**src/rtl/pet_input_conditioner_if.sv**
```systemverilog
// Raw button/touch inputs and conditioned event outputs of the pet input conditioner.
// The master side drives the raw pads; the slave side is the conditioner itself.
interface pet_input_conditioner_if;
  logic btn_c_raw;
  logic btn_u_raw;
  logic btn_d_raw;
  logic btn_l_raw;
  logic btn_r_raw;
  logic touch_raw;

  logic pressed;
  logic up;
  logic down;
  logic left;
  logic right;
  logic touched;
  logic petting;
  logic awaking;
  logic expecting;

  modport master (
    output btn_c_raw, btn_u_raw, btn_d_raw, btn_l_raw, btn_r_raw, touch_raw,
    input  pressed, up, down, left, right, touched, petting, awaking, expecting
  );

  modport slave (
    input  btn_c_raw, btn_u_raw, btn_d_raw, btn_l_raw, btn_r_raw, touch_raw,
    output pressed, up, down, left, right, touched, petting, awaking, expecting
  );
endinterface

```
**src/rtl/pet_input_conditioner.sv**
```systemverilog
// Synchronises/debounces the five buttons and touch pad, derives petting and
// activity, and runs the attention-request timer for the animation controller.
//
// state | meaning
// WAIT  | counting idle cycles since the last user activity, expecting=0
// ASK   | pet requests attention, expecting=1 until answered or window expires
module pet_input_conditioner #(
  parameter int unsigned DEB_CNT       = 1_000_000,
  parameter int unsigned PET_HOLD      = 200_000_000,
  parameter int unsigned EXPECT_PERIOD = 2_000_000_000,
  parameter int unsigned EXPECT_WINDOW = 500_000_000
) (
  input  logic                     clk,
  input  logic                     rst,
  pet_input_conditioner_if.slave   bus
);

  localparam int N_IN  = 6;
  localparam int TOUCH = 5;

  localparam logic [31:0] DEB_LAST    = 32'(DEB_CNT - 1);
  localparam logic [31:0] HOLD_MAX    = 32'(PET_HOLD);
  localparam logic [31:0] PERIOD_LAST = 32'(EXPECT_PERIOD - 1);
  localparam logic [31:0] WINDOW_LAST = 32'(EXPECT_WINDOW - 1);

  typedef enum logic {
    S_WAIT = 1'b0,
    S_ASK  = 1'b1
  } state_t;

  // bit order: 0=centre, 1=up, 2=down, 3=left, 4=right, 5=touch
  logic [N_IN-1:0] raw_in;
  logic [N_IN-1:0] sync_1;
  logic [N_IN-1:0] sync_2;
  logic [N_IN-1:0] stable;
  logic [N_IN-1:0] stable_q;
  logic [31:0]     deb_cnt [N_IN];

  logic [4:0]      btn_pulse;
  logic            touched;
  logic            touched_q;
  logic [31:0]     hold_cnt;
  logic            petting;
  logic            petting_q;
  logic            pet_fall;
  logic            activity;
  logic            awaking;

  state_t          state, state_nxt;
  logic [31:0]     idle_cnt, idle_cnt_nxt;
  logic [31:0]     win_cnt, win_cnt_nxt;

  assign raw_in = {bus.touch_raw, bus.btn_r_raw, bus.btn_l_raw,
                   bus.btn_d_raw, bus.btn_u_raw, bus.btn_c_raw};

  // Two-flop synchroniser; nothing downstream looks at raw_in directly.
  always_ff @(posedge clk) begin
    if (rst) begin
      sync_1 <= '0;
      sync_2 <= '0;
    end else begin
      sync_1 <= raw_in;
      sync_2 <= sync_1;
    end
  end

  always_ff @(posedge clk) begin
    if (rst) begin
      stable <= '0;
      for (int i = 0; i < N_IN; i++) begin
        deb_cnt[i] <= '0;
      end
    end else begin
      for (int i = 0; i < N_IN; i++) begin
        if (sync_2[i] == stable[i]) begin
          deb_cnt[i] <= '0;
        end else if (deb_cnt[i] == DEB_LAST) begin
          stable[i]  <= ~stable[i];
          deb_cnt[i] <= '0;
        end else begin
          deb_cnt[i] <= deb_cnt[i] + 32'd1;
        end
      end
    end
  end

  always_ff @(posedge clk) begin
    if (rst) begin
      stable_q  <= '0;
      btn_pulse <= '0;
      touched   <= 1'b0;
      touched_q <= 1'b0;
    end else begin
      stable_q  <= stable;
      btn_pulse <= stable[4:0] & ~stable_q[4:0];
      touched   <= stable[TOUCH];
      touched_q <= touched;
    end
  end

  // Hold counter saturates so petting stays up for as long as the touch lasts.
  always_ff @(posedge clk) begin
    if (rst) begin
      hold_cnt  <= '0;
      petting_q <= 1'b0;
    end else begin
      petting_q <= petting;
      if (!touched) begin
        hold_cnt <= '0;
      end else if (hold_cnt != HOLD_MAX) begin
        hold_cnt <= hold_cnt + 32'd1;
      end
    end
  end

  assign petting  = (hold_cnt == HOLD_MAX);
  assign pet_fall = petting_q & ~petting;
  assign activity = (|btn_pulse) | (touched & ~touched_q);

  always_ff @(posedge clk) begin
    if (rst) begin
      awaking <= 1'b0;
    end else begin
      awaking <= activity;
    end
  end

  always_ff @(posedge clk) begin
    if (rst) begin
      state    <= S_WAIT;
      idle_cnt <= '0;
      win_cnt  <= '0;
    end else begin
      state    <= state_nxt;
      idle_cnt <= idle_cnt_nxt;
      win_cnt  <= win_cnt_nxt;
    end
  end

  // Activity in the expiry cycle wins, so the pet never asks right after a press.
  always_comb begin
    state_nxt    = state;
    idle_cnt_nxt = idle_cnt;
    win_cnt_nxt  = win_cnt;
    case (state)
      S_WAIT: begin
        if (activity) begin
          idle_cnt_nxt = '0;
        end else if (idle_cnt == PERIOD_LAST) begin
          state_nxt   = S_ASK;
          win_cnt_nxt = '0;
        end else begin
          idle_cnt_nxt = idle_cnt + 32'd1;
        end
      end
      S_ASK: begin
        if (btn_pulse[0] || pet_fall || (win_cnt == WINDOW_LAST)) begin
          state_nxt    = S_WAIT;
          idle_cnt_nxt = '0;
        end else if (!petting) begin
          win_cnt_nxt = win_cnt + 32'd1;
        end
      end
      default: begin
        state_nxt    = S_WAIT;
        idle_cnt_nxt = '0;
      end
    endcase
  end

  assign bus.pressed   = btn_pulse[0];
  assign bus.up        = btn_pulse[1];
  assign bus.down      = btn_pulse[2];
  assign bus.left      = btn_pulse[3];
  assign bus.right     = btn_pulse[4];
  assign bus.touched   = touched;
  assign bus.petting   = petting;
  assign bus.awaking   = awaking;
  assign bus.expecting = (state == S_ASK);

endmodule

```
**src/flat_wrapper.sv**
```systemverilog
// flat-port wrapper written by rule: the top's interface ports become plain ports
module pet_input_conditioner_flat 
#(
  parameter int unsigned DEB_CNT       = 1_000_000,
  parameter int unsigned PET_HOLD      = 200_000_000,
  parameter int unsigned EXPECT_PERIOD = 2_000_000_000,
  parameter int unsigned EXPECT_WINDOW = 500_000_000
)
  (clk, rst, bus_btn_c_raw, bus_btn_u_raw, bus_btn_d_raw, bus_btn_l_raw, bus_btn_r_raw, bus_touch_raw, bus_pressed, bus_up, bus_down, bus_left, bus_right, bus_touched, bus_petting, bus_awaking, bus_expecting);
  pet_input_conditioner_if bus_i ();
  input  logic clk;
  input  logic rst;
  input wire logic [$bits(bus_i.btn_c_raw)-1:0] bus_btn_c_raw;
  input wire logic [$bits(bus_i.btn_u_raw)-1:0] bus_btn_u_raw;
  input wire logic [$bits(bus_i.btn_d_raw)-1:0] bus_btn_d_raw;
  input wire logic [$bits(bus_i.btn_l_raw)-1:0] bus_btn_l_raw;
  input wire logic [$bits(bus_i.btn_r_raw)-1:0] bus_btn_r_raw;
  input wire logic [$bits(bus_i.touch_raw)-1:0] bus_touch_raw;
  output wire logic [$bits(bus_i.pressed)-1:0] bus_pressed;
  output wire logic [$bits(bus_i.up)-1:0] bus_up;
  output wire logic [$bits(bus_i.down)-1:0] bus_down;
  output wire logic [$bits(bus_i.left)-1:0] bus_left;
  output wire logic [$bits(bus_i.right)-1:0] bus_right;
  output wire logic [$bits(bus_i.touched)-1:0] bus_touched;
  output wire logic [$bits(bus_i.petting)-1:0] bus_petting;
  output wire logic [$bits(bus_i.awaking)-1:0] bus_awaking;
  output wire logic [$bits(bus_i.expecting)-1:0] bus_expecting;
  assign bus_i.btn_c_raw = bus_btn_c_raw;
  assign bus_i.btn_u_raw = bus_btn_u_raw;
  assign bus_i.btn_d_raw = bus_btn_d_raw;
  assign bus_i.btn_l_raw = bus_btn_l_raw;
  assign bus_i.btn_r_raw = bus_btn_r_raw;
  assign bus_i.touch_raw = bus_touch_raw;
  assign bus_pressed = bus_i.pressed;
  assign bus_up = bus_i.up;
  assign bus_down = bus_i.down;
  assign bus_left = bus_i.left;
  assign bus_right = bus_i.right;
  assign bus_touched = bus_i.touched;
  assign bus_petting = bus_i.petting;
  assign bus_awaking = bus_i.awaking;
  assign bus_expecting = bus_i.expecting;
  pet_input_conditioner #(.DEB_CNT(DEB_CNT), .PET_HOLD(PET_HOLD), .EXPECT_PERIOD(EXPECT_PERIOD), .EXPECT_WINDOW(EXPECT_WINDOW)) u_core (.clk(clk), .rst(rst), .bus(bus_i));
endmodule
```
**config.mk**
```make
export PLATFORM = asap7
export DESIGN_NAME = pet_input_conditioner_flat
export DESIGN_NICKNAME = d
export VERILOG_FILES = /design/src/rtl/pet_input_conditioner_if.sv /design/src/rtl/pet_input_conditioner.sv /design/src/flat_wrapper.sv
export SDC_FILE = /design/constraint.sdc
export NUM_CORES = 1
export LEC_CHECK = 0
export BUFFER_PORTS_ARGS = -buffer_cell BUFx4_ASAP7_75t_R
export CAP_MARGIN = 0
export CORE_MARGIN = 0.5
export CORE_UTILIZATION = 50
export CORNER = TC
export DETAILED_ROUTE_END_ITERATION = 8
export PLACE_DENSITY = 0.67
export SLEW_MARGIN = 20
export SYNTH_ARGS = -nofsm -noshare
export SYNTH_HDL_FRONTEND = slang
export SYNTH_SLANG_ARGS = --single-unit
```
**constraint.sdc**
```tcl
# times in ps, capacitances in fF
create_clock -name clk -period 470 [get_ports clk]
set_input_delay 117.5 -clock clk [delete_from_list [all_inputs] [get_ports clk]]
set_output_delay 117.5 -clock clk [all_outputs]
set_load 2 [all_outputs]
```
Word level (Yosys, flattened, before mapping):

Memory sizes are Yosys's and may differ from the RTL's.
Index checks and enable logic that the tools add are counted.

* memories: 1
* bits in read-only memories: 0
* latch bits: 0
* word-level logic and storage cells: 200
* memory bits (writable): 192
* register bits: 129

* bitwise operators: 39
* equality and inequality tests: 22
* div/mod/pow operators: 0
* add/subtract/negate cells: 9
* shift-type cells: 0
* $lt $le $gt $ge: 0
* muxes and demuxes: 99
* reduce and logical (&&, ||, !) cells: 12
* multipliers: 0

Memory list
* u_core.deb_cnt: depth 6, bits a word 32, rd ports 6, clocked after Yosys merged registers in 0, write ports 6, RTL line pet_input_conditioner.sv:37 `logic [31:0] deb_cnt [N_IN];`

Operators by type and width (number)
* $mux W32: 25
* $add A32 B1 Y32 const B: 9
* $eq A32 B20 Y1 const B: 6
* $pmux W32 S2: 2
* $mux W1: 71
* $eq A32 B28 Y1 const B: 1
* $eq A32 B29 Y1 const B: 1
* $eq A32 B31 Y1 const B: 1
* $ne A32 B28 Y1 const B: 1
* $or A1 B1 Y1: 19
* $not A1 Y1: 16
* $reduce_and A2 Y1: 7
* $ne A2 B2 Y1 const B: 4
* $eq A1 B1 Y1: 6
* $and A5 B5 Y5: 1
* $not A5 Y5: 1
* $reduce_or A5 Y1: 1
* $reduce_and A4 Y1: 1
* $ne A3 B2 Y1 const B: 1
* $and A1 B1 Y1: 2
* $logic_or A1 B1 Y1: 2
* $ne A2 B1 Y1 const B: 1
* $pmux W1 S2: 1
* $reduce_or A2 Y1: 1

Longest topological paths before layout:

Gate-level depths: netlist of run 1.

* depth in word-level cells: 7
* depth in mapped cells: 10
* gate-level depth less buffers: 8

Worst setup path after synthesis of run 1:

No wires, ideal clock.

* path type: flip-flop to flip-flop
* from: mem u_core.deb_cnt[4][0], in the netlist u_core.deb_cnt[0][128]
* to: mem u_core.deb_cnt[4][30], in the netlist u_core.deb_cnt[0][158]
* arrival: 467.9 ps
* library setup time: 17.4 ps
* buffers on the path: 1
* stages on the path, launching flop included: 10
* period minus slack after synthesis: 485.2 ps
* required time: 452.6 ps
* path slack: -15.2 ps
* path through: DFFHQNx1 > OR5x1 > OR5x1 > OR4x1 > OR3x1 > OR4x1 > BUFx3 > OR5x1 > XOR2x2 > AND2x2

RTL lines (RTL line)
* start: declaration: pet_input_conditioner.sv:37

Worst setup path in the final report of run 1:

* from: reg u_core.hold_cnt[27]
* to: out bus_petting

* word-level cells in the longest chain between the ends: 1

Ends and longest elaborated chain
* start: declaration: RTL line pet_input_conditioner.sv:42 `logic [31:0] hold_cnt;`
* start signal: assignment: RTL line pet_input_conditioner.sv:111 `hold_cnt <= hold_cnt + 32'd1;`
* $eq A32 B28 Y1: RTL line pet_input_conditioner.sv:116 `assign petting = (hold_cnt == HOLD_MAX);`
* end: declaration: RTL line flat_wrapper.sv:25 `output wire logic [$bits(bus_i.petting)-1:0] bus_petting;`

No other way between the ends.

==> results of run 1 <==
## worst register-to-register path, stage by stage (launching register included)
cell	delay, ps
DFFHQNx1	60
OR5x1	55
OR5x1	57
OR5x1	55
OR5x1	63
OR3x1	46
OR3x1	38
XOR2x2	35
AND2x2	19
## logic make-up after synthesis
kind of cell              Yosys count  synth area share [%]
and+or+nand+nor                   800                  37.0
xor gates and xnor gates           65                  5.26
buffers and inverters             117                  3.24
AOI/OAI and AO/OA                 126                  7.22
DFF                               321                  47.3
## cell usage after synthesis (all sizes together)
master / number
OA21: 3
NOR2: 36
XOR2: 49
DFFHQN: 321
AND3: 213
OR2: 72
XNOR2: 16
OR5: 33
NOR3: 3
OR4: 54
OA33: 1
AO21: 14
OA211: 22
AND5: 26
AOI21: 14
BUF: 44
AO221: 1
AND2: 73
AND4: 38
OR3: 100
NAND2: 152
OAI21: 71
INV: 73
## power groups by stage
| stage | Clock, mW | Combinational (mW) | Sequential, mW |
|---|---|---|---|
| after floorplan | 0 | 0.0164 | 0.842 |
| after global placement | 0 | 0.0201 | 0.842 |
| after detailed placement | 0 | 0.0202 | 0.842 |
| after CTS | 0.651 | 0.0203 | 0.816 |
| after global routing | 0.676 | 0.0212 | 0.815 |
| final | 0.639 | 0.0200 | 0.816 |
## cell type report
| class | instances | area share [%] |
|---|---|---|
| inverters | 73 | 1.49 |
| flip-flops and latches | 321 | 43.8 |
| clock inverters | 1 | 0.0341 |
| repair buffers | 56 | 2.51 |
| clock buffers | 67 | 4.40 |
| multi-input cells | 991 | 45.8 |
| well taps | 146 | 1.99 |
## layer usage
layer,global-route usage (%),vias to the layer above
M6,0,0
M5,1.66,0
M3,15.4,315
M7,0,-
M1,-,5131
M2,20.3,6591
M4,1.78,60
## sequential cells by signal, indices dropped and copies added (netlist names), 5 cells and up
| signal | flops |
|---|---|
| u_core.hold_cnt | 32 |
| u_core.btn_pulse | 5 |
| u_core.deb_cnt | 192 |
| u_core.sync_2 | 6 |
| u_core.stable | 6 |
| u_core.sync_1 | 6 |
| u_core.idle_cnt | 32 |
| u_core.win_cnt | 32 |
| u_core.stable_q | 5 |
## through the flow
stage / hold slack [ps] / power, mW / setup slack [ps] / area (µm²)
detailed placement: 49.1 / 0.862 / 25.9 / 204
floorplan: 48.9 / 0.858 / -12.7 / 198
finish: 46.5 / 1.48 / 20.4 / 214
global placement: 49.3 / 0.862 / 30.9 / 204
CTS: 43.9 / 1.49 / 11.2 / 214
global route: 39.6 / 1.51 / 0.297 / 214
## how the worst max path moves through the flow
| stage | start | endpoint | slack, ps |
|---|---|---|---|
| floorplan | u_core.deb_cnt[0][128] | u_core.deb_cnt[0][158] | -13 |
| global placement | u_core.deb_cnt[0][65] | u_core.deb_cnt[0][95] | 31 |
| detailed placement | u_core.deb_cnt[0][65] | u_core.deb_cnt[0][95] | 26 |
| CTS | u_core.hold_cnt[21] | bus_petting | 11 |
| global route | u_core.hold_cnt[27] | bus_petting | 0.3 |
| finish | u_core.hold_cnt[27] | bus_petting | 20 |
==> flow_summary.ini, run 1 <==
[run_status]
status = completed

[clock_tree]
cts_tree = done
htreeDepth = 2
cts_buffers = 39
post_cts_resized = 0
cts_buffer_depth = 3
clk_pin_slew_ps = 16
cts_hold_buf = 0
clock-sinks = 321
postCtsSetupBuffers = 0
cts-root-buf = BUFx4
clk_latency_ps = 96

[sta]
hold_viol = 0
period_share_pct = 95.7
max_freq_mhz = 2220
slew_headroom_pct = 37.0
skew_ps = 7.47
finalMaxSlewViolations = 0
rsz0062_at_grt = no
finalSetupViolCount = 0
fin_crit_ps = 450
worstMarginPinSlew_ps = 202
fin_setup_tns_ps = 0

[final_layout]
seq_area_um2 = 93.6
multi_input_area_um2 = 98.0
fin_cells = 1655
area_delta_synth_final_pct = 8.02
post-route-util_pct = 54.8
final_nets = 1490
drive_gt1_share_pct = 23.9
final_cell_mix = DFFHQNx1 (321), AND3x1 (212), NAND2x1 (152), OR3x1 (100)
final_common_cell = DFFHQNx1
fillers = 2010
diodes = 0

[synthesis]
synthCells = 1429
syn_avg_cell_area_um2 = 0.139
ys_top_cells_by_area = DFFHQNx1 (47%), AND3x1 (9.4%), NAND2x1 (6.7%)
netlist.top_cell.by_area = DFFHQNx1
synth-seq-cells = 321
ys_warn_count = 2
synth_area_um2 = 198
synth_fp_nets = 1437
yosysTopAreaCellShare_pct = 47.3
synth_cell_type_count = 25
synth_seq_area_share_pct = 47.3

[floorplanning]
die_width_um = 20.9
initial_utilization_pct = 50.7
die_y_um = 20.9
io_pins = 17
core-area_um2 = 391
rows = 73
die_area_um2 = 437

[place]
portBuffers = 16
gp_congestion = 0.539
dpl.hpwl_mm = 1.93
dp.cells = 1586

[setup_path]
cpMostUsedCell = INVx1
crit_fanout = 3
r2r_end = u_core.deb_cnt[0][95]
cp_num_cells = 7
cp_slowest_cell = DFFHQNx1
required_ps = 353
worstRegToRegCells = 8
reg2reg_from = u_core.deb_cnt[0][67]
cp_cell_sequence = INVx1 -> AND4x1 -> AND5x1 -> AND3x1 -> NAND2x1 -> INVx1 -> BUFx4
start_kind = register
critical_path.top_delay_family = simple AND/OR/NAND/NOR gates
crit_type = register to primary output
path_buf_inv = 3
cp_data_arrival_time_ps = 332
critPathMaxStageDelay_ps = 61
end_kind = primary output
ff2ff_setup_slack_ps = 28

[pwr]
p_switching_mw = 0.290
pwr-share-comb_pct = 1.4
peakVddDrop_v = 0.00237
power_density_mw_per_mm2 = 6900
static-leakage-power_nw = 202
pwr-share-clk_pct = 43.3
power.share.sequential_pct = 55.3
p_int_mw = 1.18
sw_frac_of_total_pct = 19.7

[global_routing]
grt_pass1_wl_mm = 4.87
overflow = 0
grt_max_degree = 34
grt_pass1_vias = 11300
track_usage_pct = 7.99

[min_path]
whs_path_depth = 1
hold_path.class = register to register
min_to = u_core.sync_2[0]
hold_path_startpoint = u_core.sync_1[0]

[detailed_routing]
wl_per_cell_um = 1.74
drt-initial-drc-count = 266
route.m4.wl_um = 143
top_layer_used = M5
routed_via_density = 7.31
ant_nets = 0
drt_first_pass_iters = 4
drc = 0
wirelength_m2_mm = 1.31
drt_wl_total_mm = 2.88
vias = 12100
dr_wl_m3_mm = 1.37

[run]
max_cap_viol_count = 0
Power figures use the tool's default switching activity.
==> inputs of run 2 (changes only) <==
--- a/config.mk
+++ b/config.mk
@@ -13,6 +13,8 @@
 export DETAILED_ROUTE_END_ITERATION = 8
 export PLACE_DENSITY = 0.67
+export SETUP_SLACK_MARGIN = 40.0
 export SLEW_MARGIN = 20
 export SYNTH_ARGS = -nofsm -noshare
 export SYNTH_HDL_FRONTEND = slang
 export SYNTH_SLANG_ARGS = --single-unit
+export TNS_END_PERCENT = 30
==> constraint.sdc (replaced) <==
# times in ps, capacitances in fF
create_clock -name clk -period 470 [get_ports clk]
set_input_delay 23.5 -clock clk [delete_from_list [all_inputs] [get_ports clk]]
set_output_delay 23.5 -clock clk [all_outputs]
set_load 2 [all_outputs]
==> run 2 against run 1 <==
  * Register-to-register slack improved by 12 ps
  * Non-clock buffer count up 45
  * Die area did not move
  * Power rose by 2.3%
  * Final cell count grew 2.8%
  * Via count rose by 1.6%
  * Sequential power hardly changed
==> flow_summary.ini, run 2 (same netlist as run 1, synthesis figures left out) <==
[clock_tree]
cts-root-buf = BUFx4
cts_tree = done
clock-sinks = 321
htreeDepth = 2
clk_latency_ps = 99
post_cts_resized = 0
cts_buffer_depth = 3
cts_buffers = 40
clk_pin_slew_ps = 14

[global_routing]
grt_pass1_wl_mm = 4.99
overflow = 0
grt_pass1_vias = 11700
track_usage_pct = 8.24
busiest_layer = M2
use_m4_pct = 1.86
grt.m2_usage_pct = 20.2
global_route.usage.m3_pct = 16.1
grt_max_degree = 33

[pwr]
sw_frac_of_total_pct = 19.8
pwr-share-clk_pct = 44.4
finalPower_mw = 1.51
power.share.sequential_pct = 54.0
power_density_mw_per_mm2 = 6930
p_int_mw = 1.21
p_switching_mw = 0.299
static-leakage-power_nw = 208
pwr-share-comb_pct = 1.5
peakVddDrop_v = 0.00202

[floorplanning]
die_width_um = 20.9
core-area_um2 = 391
rows = 73
initial_utilization_pct = 50.7
die_area_um2 = 437
die_y_um = 20.9
io_pins = 17

[setup_path]
end_kind = register
crit_type = register to register
required_ps = 554
path_buf_inv = 0
cp_cell_sequence = OR5x1 -> OR4x1 -> OR4x1 -> OR5x1 -> OR4x1 -> OR2x2 -> XOR2x2 -> AND2x2
critPathMaxStageDelay_ps = 66
cp_slowest_cell = DFFHQNx1
critical_path.top_delay_family = simple AND/OR/NAND/NOR gates
crit_fanout = 5
cpMostUsedCell = OR4x1
cp_data_arrival_time_ps = 513
start_kind = register

[place]
dpl.hpwl_mm = 1.94
gp_congestion = 0.527
portBuffers = 16

[run_status]
status = completed

[detailed_routing]
drt-initial-drc-count = 316
drc = 0
vias = 12300
drt_wl_total_mm = 2.90
ant_nets = 0
drt_first_pass_iters = 3
routed_via_density = 7.22
wl_per_cell_um = 1.70

[sta]
period_share_pct = 91.3
hold_slack_ps = 10.3
fin_crit_ps = 429
slew_headroom_pct = 38.0
worstMarginPinSlew_ps = 198
hold_viol = 0
finalMaxSlewViolations = 0
finalSetupViolCount = 0
skew_ps = 7.94
max_freq_mhz = 2330
rsz0062_at_grt = yes

[run]
max_cap_viol_count = 0

[final_layout]
final_common_cell = DFFHQNx1
area_delta_synth_final_pct = 10.0
top_register = u_core.deb_cnt
largest_reg_flops = 192
fillers = 1940
drive_gt1_share_pct = 26.2
diodes = 0
final_nets = 1536
post-route-util_pct = 55.8
seq_area_um2 = 93.6
multi_input_area_um2 = 98.0
final_cell_mix = DFFHQNx1 (321), AND3x1 (212), NAND2x1 (152), OR3x1 (100)

[min_path]
hold_path.class = primary input to register
-- run 2: final cells by class --
class,instances,share of cell area (%)
Clock buffer,68,4.53
Inverter,73,1.47
Sequential cell,321,43.0
Clock inverter,2,0.0669
Multi-Input combinational cell,991,45.0
Timing Repair Buffer,101,4.02
Tap cell,146,1.95
-- run 2: path summary, 6_finish.rpt --
kind	slack [ps]	start	to	depth (start not counted)
max	41	u_core.deb_cnt[0][32]	u_core.deb_cnt[0][63]	8
min	10	rst	u_core.sync_2[1]	4
max reg2reg	41	u_core.deb_cnt[0][32]	u_core.deb_cnt[0][63]	8
min reg2reg	46	u_core.sync_1[3]	u_core.sync_2[3]	1
-- run 2: worst reg2reg max path, delay by kind of cell, from the launching register on --
kind                      cells  stage delay, ps
xor gates and xnor gates      1              33
DFF                           1              66
and+or+nand+nor               7             318
-- run 2: metal layers --
layer / wire length, µm / vias to the layer above
M1: - / 5224
M2: 1300 / 6662
M3: 1380 / 342
M4: 142 / 65
M5: 78 / 0
M6: 0 / 0
M7: 0 / -
-- run 2: through the flow --
step,cell area [µm²],setup TNS (ps),instances,worst slack (ps)
2_1_floorplan,198,-16.1,1429,-12.7
3_3_place_gp,204,0,1583,24.4
3_5_place_dp,204,0,1583,18.4
4_1_cts,216,0,1683,34.9
5_1_grt,218,0,1702,30.7
6_report,218,0,1702,40.7
-- run 2: repair_timing --
action                                  in CTS  in global routing
endpoints found under the setup margin       8                 18
endpoints found under the hold margin       24                  0
setup buffers                                4                 19
pin swaps                                    2                 10
hold buffers                                26                  0
-- run 2: power groups by stage --
| stage | sequential [mW] | combinational [mW] | clock [mW] |
|---|---|---|---|
| finish | 0.816 | 0.0232 | 0.671 |
| global route | 0.814 | 0.0245 | 0.711 |
| CTS | 0.816 | 0.0233 | 0.682 |
| detailed placement | 0.842 | 0.0195 | 0 |
| global placement | 0.842 | 0.0194 | 0 |
| floorplan | 0.842 | 0.0164 | 0 |
==> inputs of run 3 (changes only) <==
MAX_ROUTING_LAYER = M5   (was not set)
SLEW_MARGIN = 5   (was 20)
==> run 3 against run 2 <==
  * First-iteration DRC count shrank 14%
  * Setup slack lost 4.3 ps
  * Clock skew grew 0.31 ps
  * Die area is the same
  * Final cell count grew 0.12%
  * Core utilization grew 0.19 points
  * Clock-buffer cell count shrank 1
  * Hold slack lost 4.7 ps
  * Clock power grew 5.5%
  * Critical path type unchanged
  * Largest power group unchanged
  * Highest routed layer unchanged
==> flow_summary.ini, run 3 (same netlist as run 1, synthesis figures left out) <==
[place]
post_dp_cell_area_um2 = 204
portBuffers = 16
gp_congestion = 0.564
dp_worst_setup_slack_ps = 17.2
dpl.hpwl_mm = 1.95
dp.cells = 1583

[final_layout]
fillers = 1935
fin_cells = 1704
final_cell_mix = DFFHQNx1 (321), AND3x1 (212), NAND2x1 (152), OR3x1 (100)
design_area_um2 = 219
final_common_cell = DFFHQNx1
diodes = 0
top_register = u_core.deb_cnt
final_nets = 1537
largest_reg_flops = 192
drive_gt1_share_pct = 26.3
area_delta_synth_final_pct = 10.4

[setup_path]
worstRegToRegCells = 8
cp_slowest_cell = DFFHQNx1
cp_cell_sequence = OR5x1 -> OR5x1 -> OR3x1 -> OR5x1 -> OR5x1 -> OR4x1 -> XOR2x2 -> AND2x2
required_ps = 558
critPathMaxStageDelay_ps = 62
ff2ff_setup_slack_ps = 36
r2r_end = u_core.deb_cnt[0][126]
crit_type = register to register
cpMostUsedCell = OR5x1
crit_fanout = 4
end_kind = register
start_kind = register
reg2reg_from = u_core.deb_cnt[0][97]
cp_data_arrival_time_ps = 522

[global_routing]
overflow = 0
track_usage_pct = 10.8
grt_max_degree = 33
grt_pass1_wl_mm = 5.03
grt_pass1_vias = 11700

[floorplanning]
die_area_um2 = 437
core-area_um2 = 391
die_width_um = 20.9
initial_utilization_pct = 50.7
rows = 73
io_pins = 17
die_y_um = 20.9

[detailed_routing]
drt_wl_total_mm = 2.94
ant_nets = 0
vias = 12200
routed_via_density = 7.19
drt_first_pass_iters = 4
drt-initial-drc-count = 271
wl_per_cell_um = 1.72
drc = 0

[min_path]
hold_path.class = primary input to register
min_to = u_core.sync_2[1]
hold_path_startpoint = rst
whs_path_depth = 4

[sta]
skew_ps = 8.25
finalMaxSlewViolations = 0
fin_ws_ps = 36.4
slew_headroom_pct = 37.1
period_share_pct = 92.3
fin_setup_tns_ps = 0
rsz0062_at_grt = yes
fin_crit_ps = 434
max_freq_mhz = 2310
worstMarginPinSlew_ps = 201
finalSetupViolCount = 0
hold_viol = 0
hold_slack_ps = 5.66

[clock_tree]
clk_pin_slew_ps = 16
cts_buffers = 39
cts_tree = done
cts-root-buf = BUFx4
clock-sinks = 321
clk_latency_ps = 101
htreeDepth = 2
cts_buffer_depth = 3

[pwr]
static-leakage-power_nw = 209
power_density_mw_per_mm2 = 7080
peakVddDrop_v = 0.00237

[run]
max_cap_viol_count = 0

[run_status]
status = completed
[run 3: power by group]
group	switching [mW]	leakage [nW]	internal, mW
clock network	0.291	14.2	0.416
registers	0.00180	70.3	0.813
logic	0.0129	125	0.0107
total	0.306	209	1.24
[run 3: worst max-delay path by stage]
| stage | slack, ps | depth (start not counted) | end | start |
|---|---|---|---|---|
| after floorplan | -13 | 9 | u_core.deb_cnt[0][158] | u_core.deb_cnt[0][128] |
| after CTS | 35 | 8 | u_core.hold_cnt[31] | u_core.hold_cnt[3] |
| after detailed placement | 17 | 8 | u_core.deb_cnt[0][158] | u_core.deb_cnt[0][128] |
| final | 36 | 8 | u_core.deb_cnt[0][126] | u_core.deb_cnt[0][97] |
| after global routing | 25 | 8 | u_core.deb_cnt[0][126] | u_core.deb_cnt[0][97] |
| after global placement | 24 | 8 | u_core.deb_cnt[0][158] | u_core.deb_cnt[0][128] |
[run 3: area by class of cell]
cell class | instances | area, µm² | area share (%)
repair buffers | 103 | 8.86 | 4.06
clock inverters | 3 | 0.248 | 0.113
multi-input cells | 991 | 98.0 | 44.8
well taps | 146 | 4.26 | 1.95
flip-flops and latches | 321 | 93.6 | 42.8
inverters | 73 | 3.19 | 1.46
clock buffers | 67 | 10.4 | 4.76
[run 3: worst max-delay path: cells and delay by family, from the launching register on]
| kind | cells | cell delay [ps] |
|---|---|---|
| xor+xnor | 1 | 39 |
| simple gates | 7 | 319 |
| flops | 1 | 62 |
[run 3: per-stage QoR]
step / utilization (%) / power [mW]
floorplan: - / 0.858
global placement: 52.2 / 0.861
detailed placement: 52.2 / 0.861
CTS: 55.5 / 1.56
global route: 56.0 / 1.58
finish: 56.0 / 1.55
[run 3: what timing repair did]
| item | CTS | global route |
|---|---|---|
| resized for setup | 0 | 0 |
| hold buffers | 26 | 0 |
| endpoints found under the setup margin | 9 | 18 |
| hold endpoints to repair | 24 | 0 |
| setup buffers | 4 | 21 |
| pin swaps | 2 | 10 |
[run 3: routing by layer]
layer	GRT usage [%]	up-vias	wire length (µm)
M2	20.3	6644	1320
M6	-	0	0
M7	-	-	0
M4	1.75	71	137
M3	16.2	305	1400
M1	-	5227	-
M5	2.29	0	78
